**config.mk**
```make
export PLATFORM = ihp-sg13g2
export DESIGN_NAME = prog_loader
export DESIGN_NICKNAME = d
export VERILOG_FILES = /design/src/rtl/prog_loader.sv
export SDC_FILE = /design/constraint.sdc
export NUM_CORES = 1
export LEC_CHECK = 0
export BUFFER_PORTS_ARGS = -buffer_cell sg13g2_buf_2
export CAP_MARGIN = 15
export CORE_UTILIZATION = 40
export DETAILED_ROUTE_END_ITERATION = 10
export GPL_TIMING_DRIVEN = 1
export PLACE_DENSITY_LB_ADDON = 0.25
export REMOVE_ABC_BUFFERS = 1
export SYNTH_ARGS = -nofsm -noshare
export SYNTH_HDL_FRONTEND = slang
export SYNTH_SLANG_ARGS = --single-unit
```
**constraint.sdc**
```tcl
create_clock -name clk_i -period 2 [get_ports clk_i]
set_clock_uncertainty 0.2 [all_clocks]
set_input_delay 0.4 -clock clk_i [delete_from_list [all_inputs] [get_ports clk_i]]
set_output_delay 0.4 -clock clk_i [all_outputs]
set_load 0.01 [all_outputs]
```
**src/rtl/prog_loader.sv**
```systemverilog
// ---------------------------------------------------------------------------
// prog_loader
//   Boot/program loader. It assembles a UART byte stream into DATA_W-bit
//   words and writes them into one of NUM_BANKS SRAMs. The core is held in
//   reset while a load is running.
//
//   Image format: <bank byte> <word0 bytes LE> <word1 bytes LE> ... <END_WORD>
//   When PROG_LOADER_CKSUM_EN is defined, END_WORD is followed by a trailer
//   word. The trailer must equal the modulo-2**DATA_W sum of all written words.
//
// Ports
//   clk_i        clock
//   rst_i        synchronous active-high reset
//   prog_i       programming request (level); its rising edge starts a load
//   rx_dv_i      one-cycle byte-valid strobe from the UART receiver
//   rx_byte_i    received byte
//   we_o         one-cycle SRAM write strobe
//   bank_sel_o   one-hot target bank (valid with we_o)
//   addr_o       word address (valid with we_o)
//   wdata_o      write data (valid with we_o)
//   core_rst_no  core reset, active-low
//   busy_o       high while a load is in progress
//   err_o        sticky load error, cleared by the next load request
//
// Handshake: neither interface has backpressure. rx_dv_i marks one valid byte
// in every cycle where it is high, including back-to-back cycles, and every
// such byte is consumed in the cycle it arrives. we_o is a one-cycle pulse.
// The SRAM adapter must accept the write in that cycle, because there is no
// ready signal.
// ---------------------------------------------------------------------------
module prog_loader #(
  parameter int                 DATA_W    = 32,
  parameter int                 ADDR_W    = 12,
  parameter int                 NUM_BANKS = 2,
  parameter logic [DATA_W-1:0]  END_WORD  = DATA_W'(32'h0000_0FFF)
) (
  input  logic                  clk_i,
  input  logic                  rst_i,
  input  logic                  prog_i,
  input  logic                  rx_dv_i,
  input  logic [7:0]            rx_byte_i,
  output logic                  we_o,
  output logic [NUM_BANKS-1:0]  bank_sel_o,
  output logic [ADDR_W-1:0]     addr_o,
  output logic [DATA_W-1:0]     wdata_o,
  output logic                  core_rst_no,
  output logic                  busy_o,
  output logic                  err_o
);

  localparam int NBYTES = DATA_W / 8;
  localparam int CNT_W  = (NBYTES > 1) ? $clog2(NBYTES) : 1;
  localparam int BANK_W = (NUM_BANKS > 1) ? $clog2(NUM_BANKS) : 1;
  localparam logic [7:0] NUM_BANKS_B = 8'(NUM_BANKS);

`ifdef PROG_LOADER_CKSUM_EN
  typedef enum logic [2:0] {S_IDLE, S_BANK, S_LOAD, S_CKSUM, S_DONE, S_ERR} state_t;
`else
  typedef enum logic [2:0] {S_IDLE, S_BANK, S_LOAD, S_DONE, S_ERR} state_t;
`endif

  state_t                 state_q, state_d;
  logic                   prog_prev_q, prog_prev_d;
  logic [CNT_W-1:0]       cnt_q, cnt_d;
  logic [DATA_W-1:0]      word_q, word_d;
  logic [ADDR_W-1:0]      addr_cnt_q, addr_cnt_d;
  logic                   full_q, full_d;
  logic [BANK_W-1:0]      bank_q, bank_d;
`ifdef PROG_LOADER_CKSUM_EN
  logic [DATA_W-1:0]      sum_q, sum_d;
`endif

  logic                   we_q, we_d;
  logic [NUM_BANKS-1:0]   bank_sel_q, bank_sel_d;
  logic [ADDR_W-1:0]      addr_q, addr_d;
  logic [DATA_W-1:0]      wdata_q, wdata_d;
  logic                   core_rst_n_q, core_rst_n_d;
  logic                   busy_q, busy_d;
  logic                   err_q, err_d;

  logic                   prog_rise;
  logic                   last_byte;
  logic                   to_err;
  logic [DATA_W-1:0]      word_shift;

  always_comb begin
    // Each byte enters at the top and moves down. After NBYTES bytes, the
    // first byte sits in bits [7:0], which gives little-endian assembly.
    word_shift = (word_q >> 8) | (DATA_W'(rx_byte_i) << (DATA_W - 8));
    last_byte  = (cnt_q == CNT_W'(NBYTES - 1));
    prog_rise  = prog_i & ~prog_prev_q;

    state_d      = state_q;
    prog_prev_d  = prog_i;
    cnt_d        = cnt_q;
    word_d       = word_q;
    addr_cnt_d   = addr_cnt_q;
    full_d       = full_q;
    bank_d       = bank_q;
`ifdef PROG_LOADER_CKSUM_EN
    sum_d        = sum_q;
`endif
    we_d         = 1'b0;
    bank_sel_d   = bank_sel_q;
    addr_d       = addr_q;
    wdata_d      = wdata_q;
    core_rst_n_d = core_rst_n_q;
    busy_d       = busy_q;
    err_d        = err_q;
    to_err       = 1'b0;

    case (state_q)
      S_IDLE: begin
        core_rst_n_d = 1'b1;
        busy_d       = 1'b0;
        if (prog_rise) begin
          state_d      = S_BANK;
          core_rst_n_d = 1'b0;
          busy_d       = 1'b1;
        end
      end

      S_BANK: begin
        if (!prog_i) begin
          to_err = 1'b1;
        end else if (rx_dv_i) begin
          if (rx_byte_i >= NUM_BANKS_B) begin
            to_err = 1'b1;
          end else begin
            state_d    = S_LOAD;
            bank_d     = rx_byte_i[BANK_W-1:0];
            cnt_d      = '0;
            addr_cnt_d = '0;
            full_d     = 1'b0;
`ifdef PROG_LOADER_CKSUM_EN
            sum_d      = '0;
`endif
          end
        end
      end

      S_LOAD: begin
        if (!prog_i) begin
          to_err = 1'b1;
        end else if (rx_dv_i) begin
          word_d = word_shift;
          cnt_d  = last_byte ? '0 : cnt_q + 1'b1;
          if (last_byte) begin
            if (word_shift == END_WORD) begin
`ifdef PROG_LOADER_CKSUM_EN
              state_d      = S_CKSUM;
`else
              state_d      = S_DONE;
              core_rst_n_d = 1'b1;
              busy_d       = 1'b0;
`endif
            end else if (full_q) begin
              // The top address has already been written. Addresses never
              // wrap, so any further data word is an overflow.
              to_err = 1'b1;
            end else begin
              we_d       = 1'b1;
              bank_sel_d = NUM_BANKS'(1) << bank_q;
              addr_d     = addr_cnt_q;
              wdata_d    = word_shift;
`ifdef PROG_LOADER_CKSUM_EN
              sum_d      = sum_q + word_shift;
`endif
              if (addr_cnt_q == '1) full_d = 1'b1;
              else                  addr_cnt_d = addr_cnt_q + 1'b1;
            end
          end
        end
      end

`ifdef PROG_LOADER_CKSUM_EN
      S_CKSUM: begin
        if (!prog_i) begin
          to_err = 1'b1;
        end else if (rx_dv_i) begin
          word_d = word_shift;
          cnt_d  = last_byte ? '0 : cnt_q + 1'b1;
          if (last_byte) begin
            if (word_shift == sum_q) begin
              state_d      = S_DONE;
              core_rst_n_d = 1'b1;
              busy_d       = 1'b0;
            end else begin
              to_err = 1'b1;
            end
          end
        end
      end
`endif

      S_DONE: begin
        state_d      = S_IDLE;
        core_rst_n_d = 1'b1;
        busy_d       = 1'b0;
      end

      S_ERR: begin
        err_d        = 1'b1;
        core_rst_n_d = 1'b0;
        busy_d       = 1'b0;
        if (prog_rise) begin
          state_d = S_BANK;
          err_d   = 1'b0;
          busy_d  = 1'b1;
        end
      end

      default: begin
        state_d = S_IDLE;
      end
    endcase

    if (to_err) begin
      state_d      = S_ERR;
      err_d        = 1'b1;
      core_rst_n_d = 1'b0;
      busy_d       = 1'b0;
    end
  end

  always_ff @(posedge clk_i) begin
    if (rst_i) begin
      state_q      <= S_IDLE;
      prog_prev_q  <= 1'b0;
      cnt_q        <= '0;
      word_q       <= '0;
      addr_cnt_q   <= '0;
      full_q       <= 1'b0;
      bank_q       <= '0;
`ifdef PROG_LOADER_CKSUM_EN
      sum_q        <= '0;
`endif
      we_q         <= 1'b0;
      bank_sel_q   <= '0;
      addr_q       <= '0;
      wdata_q      <= '0;
      core_rst_n_q <= 1'b0;
      busy_q       <= 1'b0;
      err_q        <= 1'b0;
    end else begin
      state_q      <= state_d;
      prog_prev_q  <= prog_prev_d;
      cnt_q        <= cnt_d;
      word_q       <= word_d;
      addr_cnt_q   <= addr_cnt_d;
      full_q       <= full_d;
      bank_q       <= bank_d;
`ifdef PROG_LOADER_CKSUM_EN
      sum_q        <= sum_d;
`endif
      we_q         <= we_d;
      bank_sel_q   <= bank_sel_d;
      addr_q       <= addr_d;
      wdata_q      <= wdata_d;
      core_rst_n_q <= core_rst_n_d;
      busy_q       <= busy_d;
      err_q        <= err_d;
    end
  end

  assign we_o        = we_q;
  assign bank_sel_o  = bank_sel_q;
  assign addr_o      = addr_q;
  assign wdata_o     = wdata_q;
  assign core_rst_no = core_rst_n_q;
  assign busy_o      = busy_q;
  assign err_o       = err_q;

endmodule
```
==> results of run 1 <==
## worst reg2reg max path, stage delays in order (launching register included)
cell and delay (ns):
dfrbpq_1 0.21, or2_2 0.14, nor4_1 0.25, and4_1 0.25
buf_1 0.13, nand3_1 0.17, a221oi_1 0.16, nor2b_1 0.13
## cell families after synthesis
logic type,share of synthesized area
other cells,0.000844
compound gates,0.157
buf+inv,0.0665
xor+xnor,0.00338
flops,0.536
simple gates,0.236
## routing by layer
metal	routed length (microns)	global-route usage	part of all wire	vias up
Metal3	6440	0.0999	0.43	66
Metal1	-	-	-	2052
Metal2	8350	0.166	0.55	1648
Metal5	0	0	0	-
Metal4	258	0.000681	0.017	0
## state kept, by name, summed over array words and instances (netlist names)
signal / count
addr_o: 12
addr_cnt_q: 12
bank_sel_o: 2
bank_q: 1
state_q: 3
busy_o: 1
core_rst_no: 1
prog_prev_q: 1
cnt_q: 2
full_q: 1
we_o: 1
wdata_o: 32
word_q: 24
err_o: 1
## final timing paths
kind	startpoint	endpoint	slack [ns]
hold reg to reg	wdata_o[10]$_SDFFE_PP0P_	wdata_o[10]$_SDFFE_PP0P_	0.09
setup reg to reg	word_q[29]$_SDFFE_PP0P_	core_rst_no$_SDFFE_PP0P_	0.22
hold / removal	wdata_o[10]$_SDFFE_PP0P_	wdata_o[10]$_SDFFE_PP0P_	0.09
setup / recovery	word_q[29]$_SDFFE_PP0P_	core_rst_no$_SDFFE_PP0P_	0.22
## final cells by class
cell class	instances	area [sq um]
tie	94	682
clock inverter	2	10.9
clock buffer	17	749
inverter	21	114
multi-input combinational	357	3410
fill	1229	10400
timing repair buffer	110	982
sequential	94	4600
## Yosys cell counts (8+ instances only)
| cell type | n | area, sq um |
|---|---|---|
| a21oi_1 | 56 | 508 |
| a21oi_2 | 40 | 581 |
| a22oi_1 | 9 | 97.6 |
| buf_1 | 17 | 123 |
| dfrbpq_1 | 94 | 4600 |
| inv_1 | 21 | 114 |
| nand2_1 | 113 | 820 |
| nand2_2 | 41 | 446 |
| nand2b_1 | 8 | 72.6 |
| nand3_1 | 9 | 81.6 |
| nor2_1 | 17 | 123 |
| nor3_1 | 10 | 90.7 |
| nor4_1 | 10 | 109 |
| o21ai_1 | 14 | 127 |
## metrics by stage
step | std cells | cell area, sq um | util
floorplan | 566 | 8810 | -
global placement | 676 | 9790 | 0.467
detailed placement | 676 | 9790 | 0.467
CTS | 695 | 10600 | 0.504
global route | 695 | 10600 | 0.504
finish | 695 | 10600 | 0.504
## where the power goes
part,switching [mW],internal [mW]
logic,0.0830,0.0378
registers,0.0117,2.57
clock network,0.564,1.20
total,0.658,3.81
==> metrics.md, run 1 <==
| Metric | Value |
|---|---|
| Share of cells above drive strength 1 | 0.255 |
| TNS Setup | 0 ns |
| Final period util | 0.889 |
| Minimum clock period | 1.78 ns |
| DRC violations left | 0 |
| Leakage | 699 nW |
| DRT iter0 DRCs | 134 |
| CTS H-tree depth | 4 |
| Routability congestion estimate | 0.471 |
| Commonest non-fill, non-tap cell in the layout | nand2_1 |
| CP peak stage delay | 0.25 ns |
| Sequential cell area fraction in the yosys report | 0.536 |
| Post-Syn Area | 8590 sq um |
| Cell depth of the worst setup path | 7 |
| Max Root-Sink Buffers | 2 |
| DRT Pass-1 Iters | 4 |
| CP required | 1.97 ns |
| Total power | 4.47 mW |
| Slowest CP cell | nor4_1 |
| Final hold violation count | 0 |
| Final ANT Viol Nets | 0 |
| CTS root buf | buf_8 |
| Final setup margin | approximately 0.22 ns |
| Hold_buf cts | 0 |
| #FFs+latches synth | 94 |
| Clock sinks | 94 |
| Endpoints failing setup | 0 |
| Worst setup EP type | flip-flop |
| ANT cells | 0 |
| Total grt overflow | 0 |
| Num CTS Buffers | 17 |
| DP Worst Slack | about 0.011 ns |
| WHS | 0.0891 ns |
| Clock-pin slew on the worst setup and hold paths | 0.03 ns |
| I/O pin count | 62 |
| Die area | 33000 sq um |
| Crit path kind | flip-flop to flip-flop |
| Vias in the first global route | 3984 |
| Die width | 182 microns |
| Top delay family on crit path | simple AND/OR/NAND/NOR gates |
| Setup bufs post-CTS | 0 |
| First-pass GRT wire length | 24.8 mm |
| Max Freq | around 0.56 GHz |
| RSZ-0062 raised after global routing | false |
| WP data arrival | ~1.7 ns |
| Number of library cell types mapped by synthesis | 35 |
| Power Density | 423 nW/um^2 |
| Mapped Avg Cell Area | around 17 sq um |
| Via density | roughly 5.4 |
| GRT Util Overall | 0.0647 |
| Worst Reg-to-Reg Cells | 7 |
| Max transition margin | 0.875 |
| Core Box Area | about 21000 sq um |
| Tapcell count | 0 |
| Hold path cells | 2 |
| Die height | 182 microns |
| CTS resizes | 0 |
| Highest-count cells in the layout ignoring fill and taps | nand2_1 (113), dfrbpq_1 (94), tiehi (94) |
| Violations in the final reports | max-fanout violations |
| Gate Count Post-Synth | 504 |
| CTS tree | done |
| Min-delay worst type | flip-flop to flip-flop |
| Final nets | 707 |
| Buf/Inv on CP | 1 |
| Worst-Skew Late Latency | 0.30 ns |
| Initial antenna violation count | 0 |
| Top FF cell, synth | dfrbpq_1 |
| Largest net degree at the start of global routing | 17 |
| Max Transition Viols Final | 0 |
| Status | finished, violations left |
| Slew @ Worst Pin | approximately 0.31 ns |
| Worst Path Max Fanout | 4 |
| Num rows | 38 |
| Setup crit start kind | flip-flop |
| Hpwl dp | 11.8 mm |
| Max capacitance violation total | 0 |
| Total number of vias | about 3.8k |
| Initial core utilization | 0.410 |
| DR WL/cell | 21.6 microns |
| P&R area growth vs syn | 22.8% |
| Peak supply drop | 10.9 mV |
| Synth Warn # | 1 |
| Crit-path cells | or2_2, nor4_1, and4_1, buf_1, nand3_1, a221oi_1, nor2b_1 |
| Count of input and output buffers | 61 |
| Drt total wl | 15.0 mm |
| Max-fanout violation count | 1 |
No activity file was read; power rests on OpenSTA's default activity.
==> inputs of run 2 (changes only) <==
ABC_AREA = 1   (was not set)
==> run 2 against run 1 <==
- the run still ends with max-fanout violations unresolved
- global-route usage fell by 0.087 points
- sequential power rose by 3%
- die area fell by 6.8%
- utilization rose by 2.3 points
- largest cell class unchanged
- area after synthesis fell by 8.4%
- first-iteration DRC count rose by 13%
- hold slack got worse by 0.010 ns
- via count fell by 4.5%
- design area fell by 5.1%
- cell count fell by 2.2%
- count of clock-buffer cells in the layout did not move
==> metrics.md, run 2 <==
| Metric | Value |
|---|---|
| Max-fanout violation count | 1 (unchanged) |
| WP data arrival | 1.74 ns (about the same) |
| Buf/Inv on CP | 1 (unchanged) |
| Final hold violation count | 0 (unchanged) |
| CTS resizes | 0 (unchanged) |
| Clock sinks | 94 (unchanged) |
| P&R area growth vs syn | 27.2% |
| Total power | 4.68 mW (+4.8%) |
| Count of input and output buffers | 61 (unchanged) |
| Die width | 175 microns (-3.5%) |
| Total number of vias | 3595 (-4.5%) |
| Cell mode on critical path | nand2_2 |
| First-pass GRT wire length | 22.6 mm (-8.8%) |
| Max capacitance violation total | 0 (unchanged) |
| CTS tree | done |
| Peak supply drop | 6.44 mV (-41%) |
| Worst-Skew Late Latency | 0.30 ns (about the same) |
| Dominant cell type by area after synthesis | dfrbpq_1 |
| Die area | 30700 sq um (-6.8%) |
| Leakage | 609 nW (-13%) |
| Core Box Area | 19000 sq um (-9.3%) |
| Num CTS Buffers | 17 (unchanged) |
| Tapcell count | 0 (unchanged) |
| Num rows | 36 (-5.3%) |
| Number of library cell types mapped by synthesis | 27 (-23%) |
| Crit-path cells | nand2_2, nor3_2, nand4_1, nor3_2, nand4_1, nand2_2, nand2_2, buf_8, nand2_1, nand2_1, nor2_1 |
| Total grt overflow | 0 (unchanged) |
| Sequential cell area fraction in the yosys report | 0.585 (+0.0493) |
| Drt total wl | 13.9 mm (-7.5%) |
| Mapped Avg Cell Area | 16.2 sq um (-4.8%) |
| Highest-count cells in the layout ignoring fill and taps | dfrbpq_1 (94), tiehi (94), a21oi_1 (80) |
| Routability congestion estimate | 0.467 (-0.76%) |
| Initial core utilization | 0.414 (+0.00403) |
| Worst setup EP type | flip-flop |
| DRT Pass-1 Iters | 4 (unchanged) |
| Endpoints failing setup | 0 (unchanged) |
| TNS Setup | 0 ns (unchanged) |
| Share of cells above drive strength 1 | 0.157 (-0.0973) |
| DRC violations left | 0 (unchanged) |
| CP peak stage delay | 0.24 ns (about the same) |
| Slew @ Worst Pin | 0.243 ns (-0.0713 ns) |
| Min-delay worst type | flip-flop to flip-flop |
| Top delay family on crit path | simple AND/OR/NAND/NOR gates |
| Final Util | 0.527 (+0.0232) |
| Die height | 175 microns (-3.5%) |
| Hold_buf cts | 0 (unchanged) |
| Max Root-Sink Buffers | 2 (unchanged) |
| Area of the multi-input gates | 2610 sq um (-24%) |
| Top cell type's share of synthesized area | 0.585 (+0.0493) |
| Number of flip-flops in the largest register | 32 (unchanged) |
| Largest net degree at the start of global routing | 17 (unchanged) |
| Minimum clock period | 1.77 ns (-0.00822 ns) |
| Most frequent cell after synthesis | dfrbpq_1 |
| #FFs+latches synth | 94 (unchanged) |
| Hpwl dp | 11.0 mm (-6.5%) |
| Max transition margin | 0.903 (+0.0285) |
| Cell Count, Final, Fillers Out | 680 (-2.2%) |
| CTS root buf | buf_8 |
| Setup bufs post-CTS | 0 (unchanged) |
| Filler cells | 1123 (-8.6%) |
| WHS | 0.0790 ns (-0.0101 ns) |
| DRT iter0 DRCs | 152 (+13%) |
| RSZ-0062 raised after global routing | false |
| Top FF cell, synth | dfrbpq_1 |
| CP required | 1.97 ns (about the same) |
| Via density | 5.29 (-2.4%) |
| DR WL/cell | 20.5 microns (-5.4%) |
| Clock-pin slew on the worst setup and hold paths | 0.03 ns (about the same) |
| I/O pin count | 62 (unchanged) |
| Max Freq | 0.565 GHz (+0.46%) |
| Synth Warn # | 1 (unchanged) |
| Final nets | 692 (-2.1%) |
| Dpl cells | 661 (-2.2%) |
| Max Transition Viols Final | 0 (unchanged) |
| Slowest CP cell | nand4_1 |
| Post-Syn Area | 7870 sq um (-8.4%) |
| Final ANT Viol Nets | 0 (unchanged) |
| Crit path kind | flip-flop to flip-flop |
| Initial antenna violation count | 0 (unchanged) |
| Synth cell count leaders | dfrbpq_1 (94), a21oi_1 (80), o21ai_1 (74) |
| Top post-synthesis cells by area | dfrbpq_1 (59%), a21oi_1 (9.2%), o21ai_1 (8.5%) |
| Register area | 4600 sq um (unchanged) |
| Gate Count Post-Synth | 485 (-3.8%) |
| Violations in the final reports | max-fanout violations |
| Final period util | 0.885 (-0.00411) |
| Status | finished, violations left |
| GRT Util Overall | 0.0638 (-0.000872) |
| ANT cells | 0 (unchanged) |
| Power Density | 468 nW/um^2 (+10%) |
| Worst Path Max Fanout | 8 (+4) |
| Setup crit start kind | flip-flop |
| CTS H-tree depth | 4 (unchanged) |
| Vias in the first global route | 3690 (-7.4%) |
-- run 2: cell type report --
class | count | share of cell area
sequential | 94 | 0.460
multi-input combinational | 294 | 0.260
timing repair buffer | 108 | 0.0960
clock buffer | 17 | 0.0748
tie | 94 | 0.0681
inverter | 71 | 0.0395
clock inverter | 2 | 0.00109
-- run 2: routing by layer --
layer / global-route usage / wire length, microns
Metal5: 0 / 8
Metal4: 0.00103 / 176
Metal3: 0.0972 / 5910
Metal2: 0.165 / 7830
-- run 2: worst reg2reg max path, stage delays in order, from the launching register on --
cell      delay [ns]
dfrbpq_1        0.21
nand2_2         0.10
nor3_2          0.11
nand4_1         0.24
nor3_2          0.18
nand4_1         0.16
nand2_2         0.06
nand2_2         0.11
buf_8           0.12
nand2_1         0.03
nand2_1         0.06
nor2_1          0.07
-- run 2: where the power goes --
group | total, mW | switching [mW] | internal (mW)
sequential | 2.66 | 0.0250 | 2.63
combinational | 0.272 | 0.180 | 0.0924
clock | 1.75 | 0.550 | 1.20
-- run 2: final timing paths --
path | startpoint | end | slack [ns] | cells past startpoint
setup / recovery | addr_cnt_q[1]$_SDFFE_PP0P_ | addr_cnt_q[4]$_SDFFE_PP0P_ | 0.23 | 11
hold reg to reg | addr_cnt_q[8]$_SDFFE_PP0P_ | addr_cnt_q[8]$_SDFFE_PP0P_ | 0.08 | 2
setup reg to reg | addr_cnt_q[1]$_SDFFE_PP0P_ | addr_cnt_q[4]$_SDFFE_PP0P_ | 0.23 | 11
hold / removal | addr_cnt_q[8]$_SDFFE_PP0P_ | addr_cnt_q[8]$_SDFFE_PP0P_ | 0.08 | 2
-- run 2: logic make-up (layout without fill, tap and decap cells) --
kind of cell           count (synthesis)  in the layout  share of synthesized area
flip-flops                            94             94                      0.585
AO/OA/AOI/OAI                        159            159                      0.186
AND/OR/NAND/NOR                      135            135                      0.145
other                                  1             94                   0.000922
buffers and inverters                 96            198                     0.0828
-- run 2: metrics by stage --
stage	cell area, sq um	setup WS, ns
2_1_floorplan	8290	-0.749
3_3_place_gp	9250	0.0333
3_5_place_dp	9250	-0.0139
4_1_cts	10000	0.242
5_1_grt	10000	0.0696
6_report	10000	0.231
==> inputs of run 3 (changes only) <==
CORE_UTILIZATION = 52   (was 40)
==> run 3 against run 2 <==
- global-route usage is 1.4 points higher
- sequential cell count stayed put
- fmax grew 0.40%
- die area shrank 19%
- highest routed layer unchanged
- utilization grew 13 points
- combinational power about the same
- clock power down 40%
- register-to-register slack hardly changed
- the flow still finishes with violations (max-fanout violations)
==> metrics.md, run 3 (synthesis results as in run 2) <==
| Metric | Value |
|---|---|
| HP Start | prog_i |
| CP required | 2.01 ns (+0.04 ns) |
| Worst Reg-to-Reg Cells | 11 (unchanged) |
| Final period util | 0.881 (-0.00349) |
| Num CTS Buffers | 17 (unchanged) |
| CTS tree | done |
| Final nets | 697 (+0.72%) |
| R2r startpoint | addr_cnt_q[0]$_SDFFE_PP0P_ |
| Minimum clock period | 1.76 ns (-0.00698 ns) |
| Num rows | 32 (-11%) |
| Reg-to-reg endpoint | addr_cnt_q[2]$_SDFFE_PP0P_ |
| Buf/Inv on CP | 1 (unchanged) |
| Core Box Area | 14800 sq um (-22%) |
| Slew @ Worst Pin | 0.210 ns (-0.0330 ns) |
| P&R area growth vs syn | 22.8% |
| Final setup margin | 0.238 ns (+0.00698 ns) |
| Leakage | 369 nW (-39%) |
| Cell mode on critical path | nand2_2 |
| Crit-path cells | nand2_2, nor3_2, nand4_1, nor3_2, nand4_1, nand2_2, nand2_2, buf_8, nand2_1, nand2_1, nor2_1 |
| Drt total wl | 13.7 mm (-1.4%) |
| Count of input and output buffers | 61 (unchanged) |
| Setup bufs post-CTS | 0 (unchanged) |
| Highest-count cells in the layout ignoring fill and taps | dfrbpq_1 (94), tiehi (94), a21oi_1 (80) |
| WHS | 0.0451 ns (-0.0339 ns) |
| RSZ-0062 raised after global routing | false |
| Initial antenna violation count | 0 (unchanged) |
| Worst setup EP type | flip-flop |
| Max transition margin | 0.916 (+0.0132) |
| Reg2reg setup slack | 0.24 ns (about the same) |
| Final ANT Viol Nets | 0 (unchanged) |
| Worst-Skew Late Latency | 0.33 ns (+0.03 ns) |
| First-pass GRT wire length | 22.2 mm (-1.6%) |
| Crit path kind | flip-flop to flip-flop |
| Endpoints failing setup | 0 (unchanged) |
| Die area | 25000 sq um (-19%) |
| Via density | 5.28 (about the same) |
| Total grt overflow | 0 (unchanged) |
| Hpwl dp | 10.9 mm (-0.70%) |
| ANT cells | 0 (unchanged) |
| DP Worst Slack | 0.0149 ns (+0.0288 ns) |
| CTS root buf | buf_4 |
| Die height | 158 microns (-9.8%) |
| I/O pin count | 62 (unchanged) |
| DRT iter0 DRCs | 197 (+30%) |
| Share of cells above drive strength 1 | 0.153 (-0.00407) |
| Routability congestion estimate | 0.463 (-0.86%) |
| Total number of vias | 3619 (+0.67%) |
| Worst Path Max Fanout | 8 (unchanged) |
| Peak supply drop | 6.43 mV (-0.19%) |
| Vias in the first global route | 3685 (-0.14%) |
| Violations in the final reports | max-fanout violations |
| Filler cells | 748 (-33%) |
| Slowest CP cell | dfrbpq_1 |
| Clock-pin slew on the worst setup and hold paths | 0.04 ns (about the same) |
| Hold_buf cts | 0 (unchanged) |
| Initial core utilization | 0.532 (+0.118) |
| Number of flip-flops in the largest register | 32 (unchanged) |
| Die width | 158 microns (-9.8%) |
| Max capacitance violation total | 0 (unchanged) |
| DRC violations left | 0 (unchanged) |
| Final hold violation count | 0 (unchanged) |
| Top delay family on crit path | simple AND/OR/NAND/NOR gates |
| Final Util | 0.653 (+0.126) |
| Status | finished, violations left |
| WP data arrival | 1.77 ns (+0.03 ns) |
| Hold path cells | 3 (+1) |
| Max Root-Sink Buffers | 2 (unchanged) |
| Min-delay worst type | primary input to flip-flop |
| CTS resizes | 0 (unchanged) |
| DRT Pass-1 Iters | 4 (unchanged) |
| Power Density | 411 nW/um^2 (-12%) |
| Largest net degree at the start of global routing | 17 (unchanged) |
| Max-fanout violation count | 1 (unchanged) |
| Tapcell count | 0 (unchanged) |
| Setup crit start kind | flip-flop |
| GRT Util Overall | 0.0777 (+0.0139) |
| DR WL/cell | 20.0 microns (-2.1%) |
| Max Transition Viols Final | 0 (unchanged) |
| Max Freq | 0.567 GHz (+0.40%) |
| CP peak stage delay | 0.22 ns (-0.02 ns) |
| CTS H-tree depth | 4 (unchanged) |
| WHS Endpoint | prog_prev_q$_SDFF_PP0_ |
| Clock sinks | 94 (unchanged) |
[run 3: changes by cell type in the layout (fill, tap and decap cells not counted)]
cell,change
buf_4,-3
buf_2,+2
buf_8,+15
buf_16,-16
buf_1,+7
[run 3: per-stage QoR]
step / power (mW) / cells / TNS, ns / area [sq um]
finish: 3.98 / 685 / 0 / 9670
detailed placement: 2.95 / 666 / 0 / 9260
CTS: 4.00 / 685 / 0 / 9670
global route: 4.12 / 685 / 0 / 9670
global placement: 2.94 / 666 / 0 / 9260
floorplan: 2.86 / 553 / -31.66 / 8290
[run 3: per-layer routing]
layer | GRT usage | up-vias | routed length (microns)
Metal5 | 0 | - | 54
Metal4 | 0.000550 | 4 | 349
Metal3 | 0.113 | 60 | 5560
Metal2 | 0.207 | 1576 | 7760
Metal1 | - | 1979 | -
[run 3: how the worst max path moves through the flow]
stage	depth (start not counted)	slack, ns	start	to
finish	11	0.24	addr_cnt_q[0]$_SDFFE_PP0P_	addr_cnt_q[2]$_SDFFE_PP0P_
global route	11	0.08	word_q[21]$_SDFFE_PP0P_	state_q[0]$_SDFFE_PP0P_
CTS	11	0.24	addr_cnt_q[0]$_SDFFE_PP0P_	addr_cnt_q[2]$_SDFFE_PP0P_
detailed placement	13	0.01	rx_byte_i[7]	state_q[0]$_SDFFE_PP0P_
global placement	13	0.07	rx_byte_i[7]	state_q[0]$_SDFFE_PP0P_
floorplan	9	-0.75	state_q[1]$_SDFFE_PP0P_	addr_o[0]$_SDFFE_PP0P_
[run 3: final cells by class]
cell class / instances / area [sq um] / share of cell area
Tie cell: 94 / 682 / 0.0706
Timing Repair Buffer: 113 / 973 / 0.101
Sequential cell: 94 / 4600 / 0.476
Multi-Input combinational cell: 294 / 2610 / 0.270
Inverter: 71 / 396 / 0.0409
Clock buffer: 17 / 392 / 0.0405
Clock inverter: 2 / 10.9 / 0.00113
[run 3: report_power, final]
part           internal, mW  switching (mW)
Combinational        0.0907           0.180
Sequential             2.63          0.0257
Clock                 0.605           0.446
Total                  3.33           0.651
[run 3: tightest hold or removal path: stages]
cell and delay (ns):
buf_2 0.07, inv_1 0.04, nor2_1 0.03
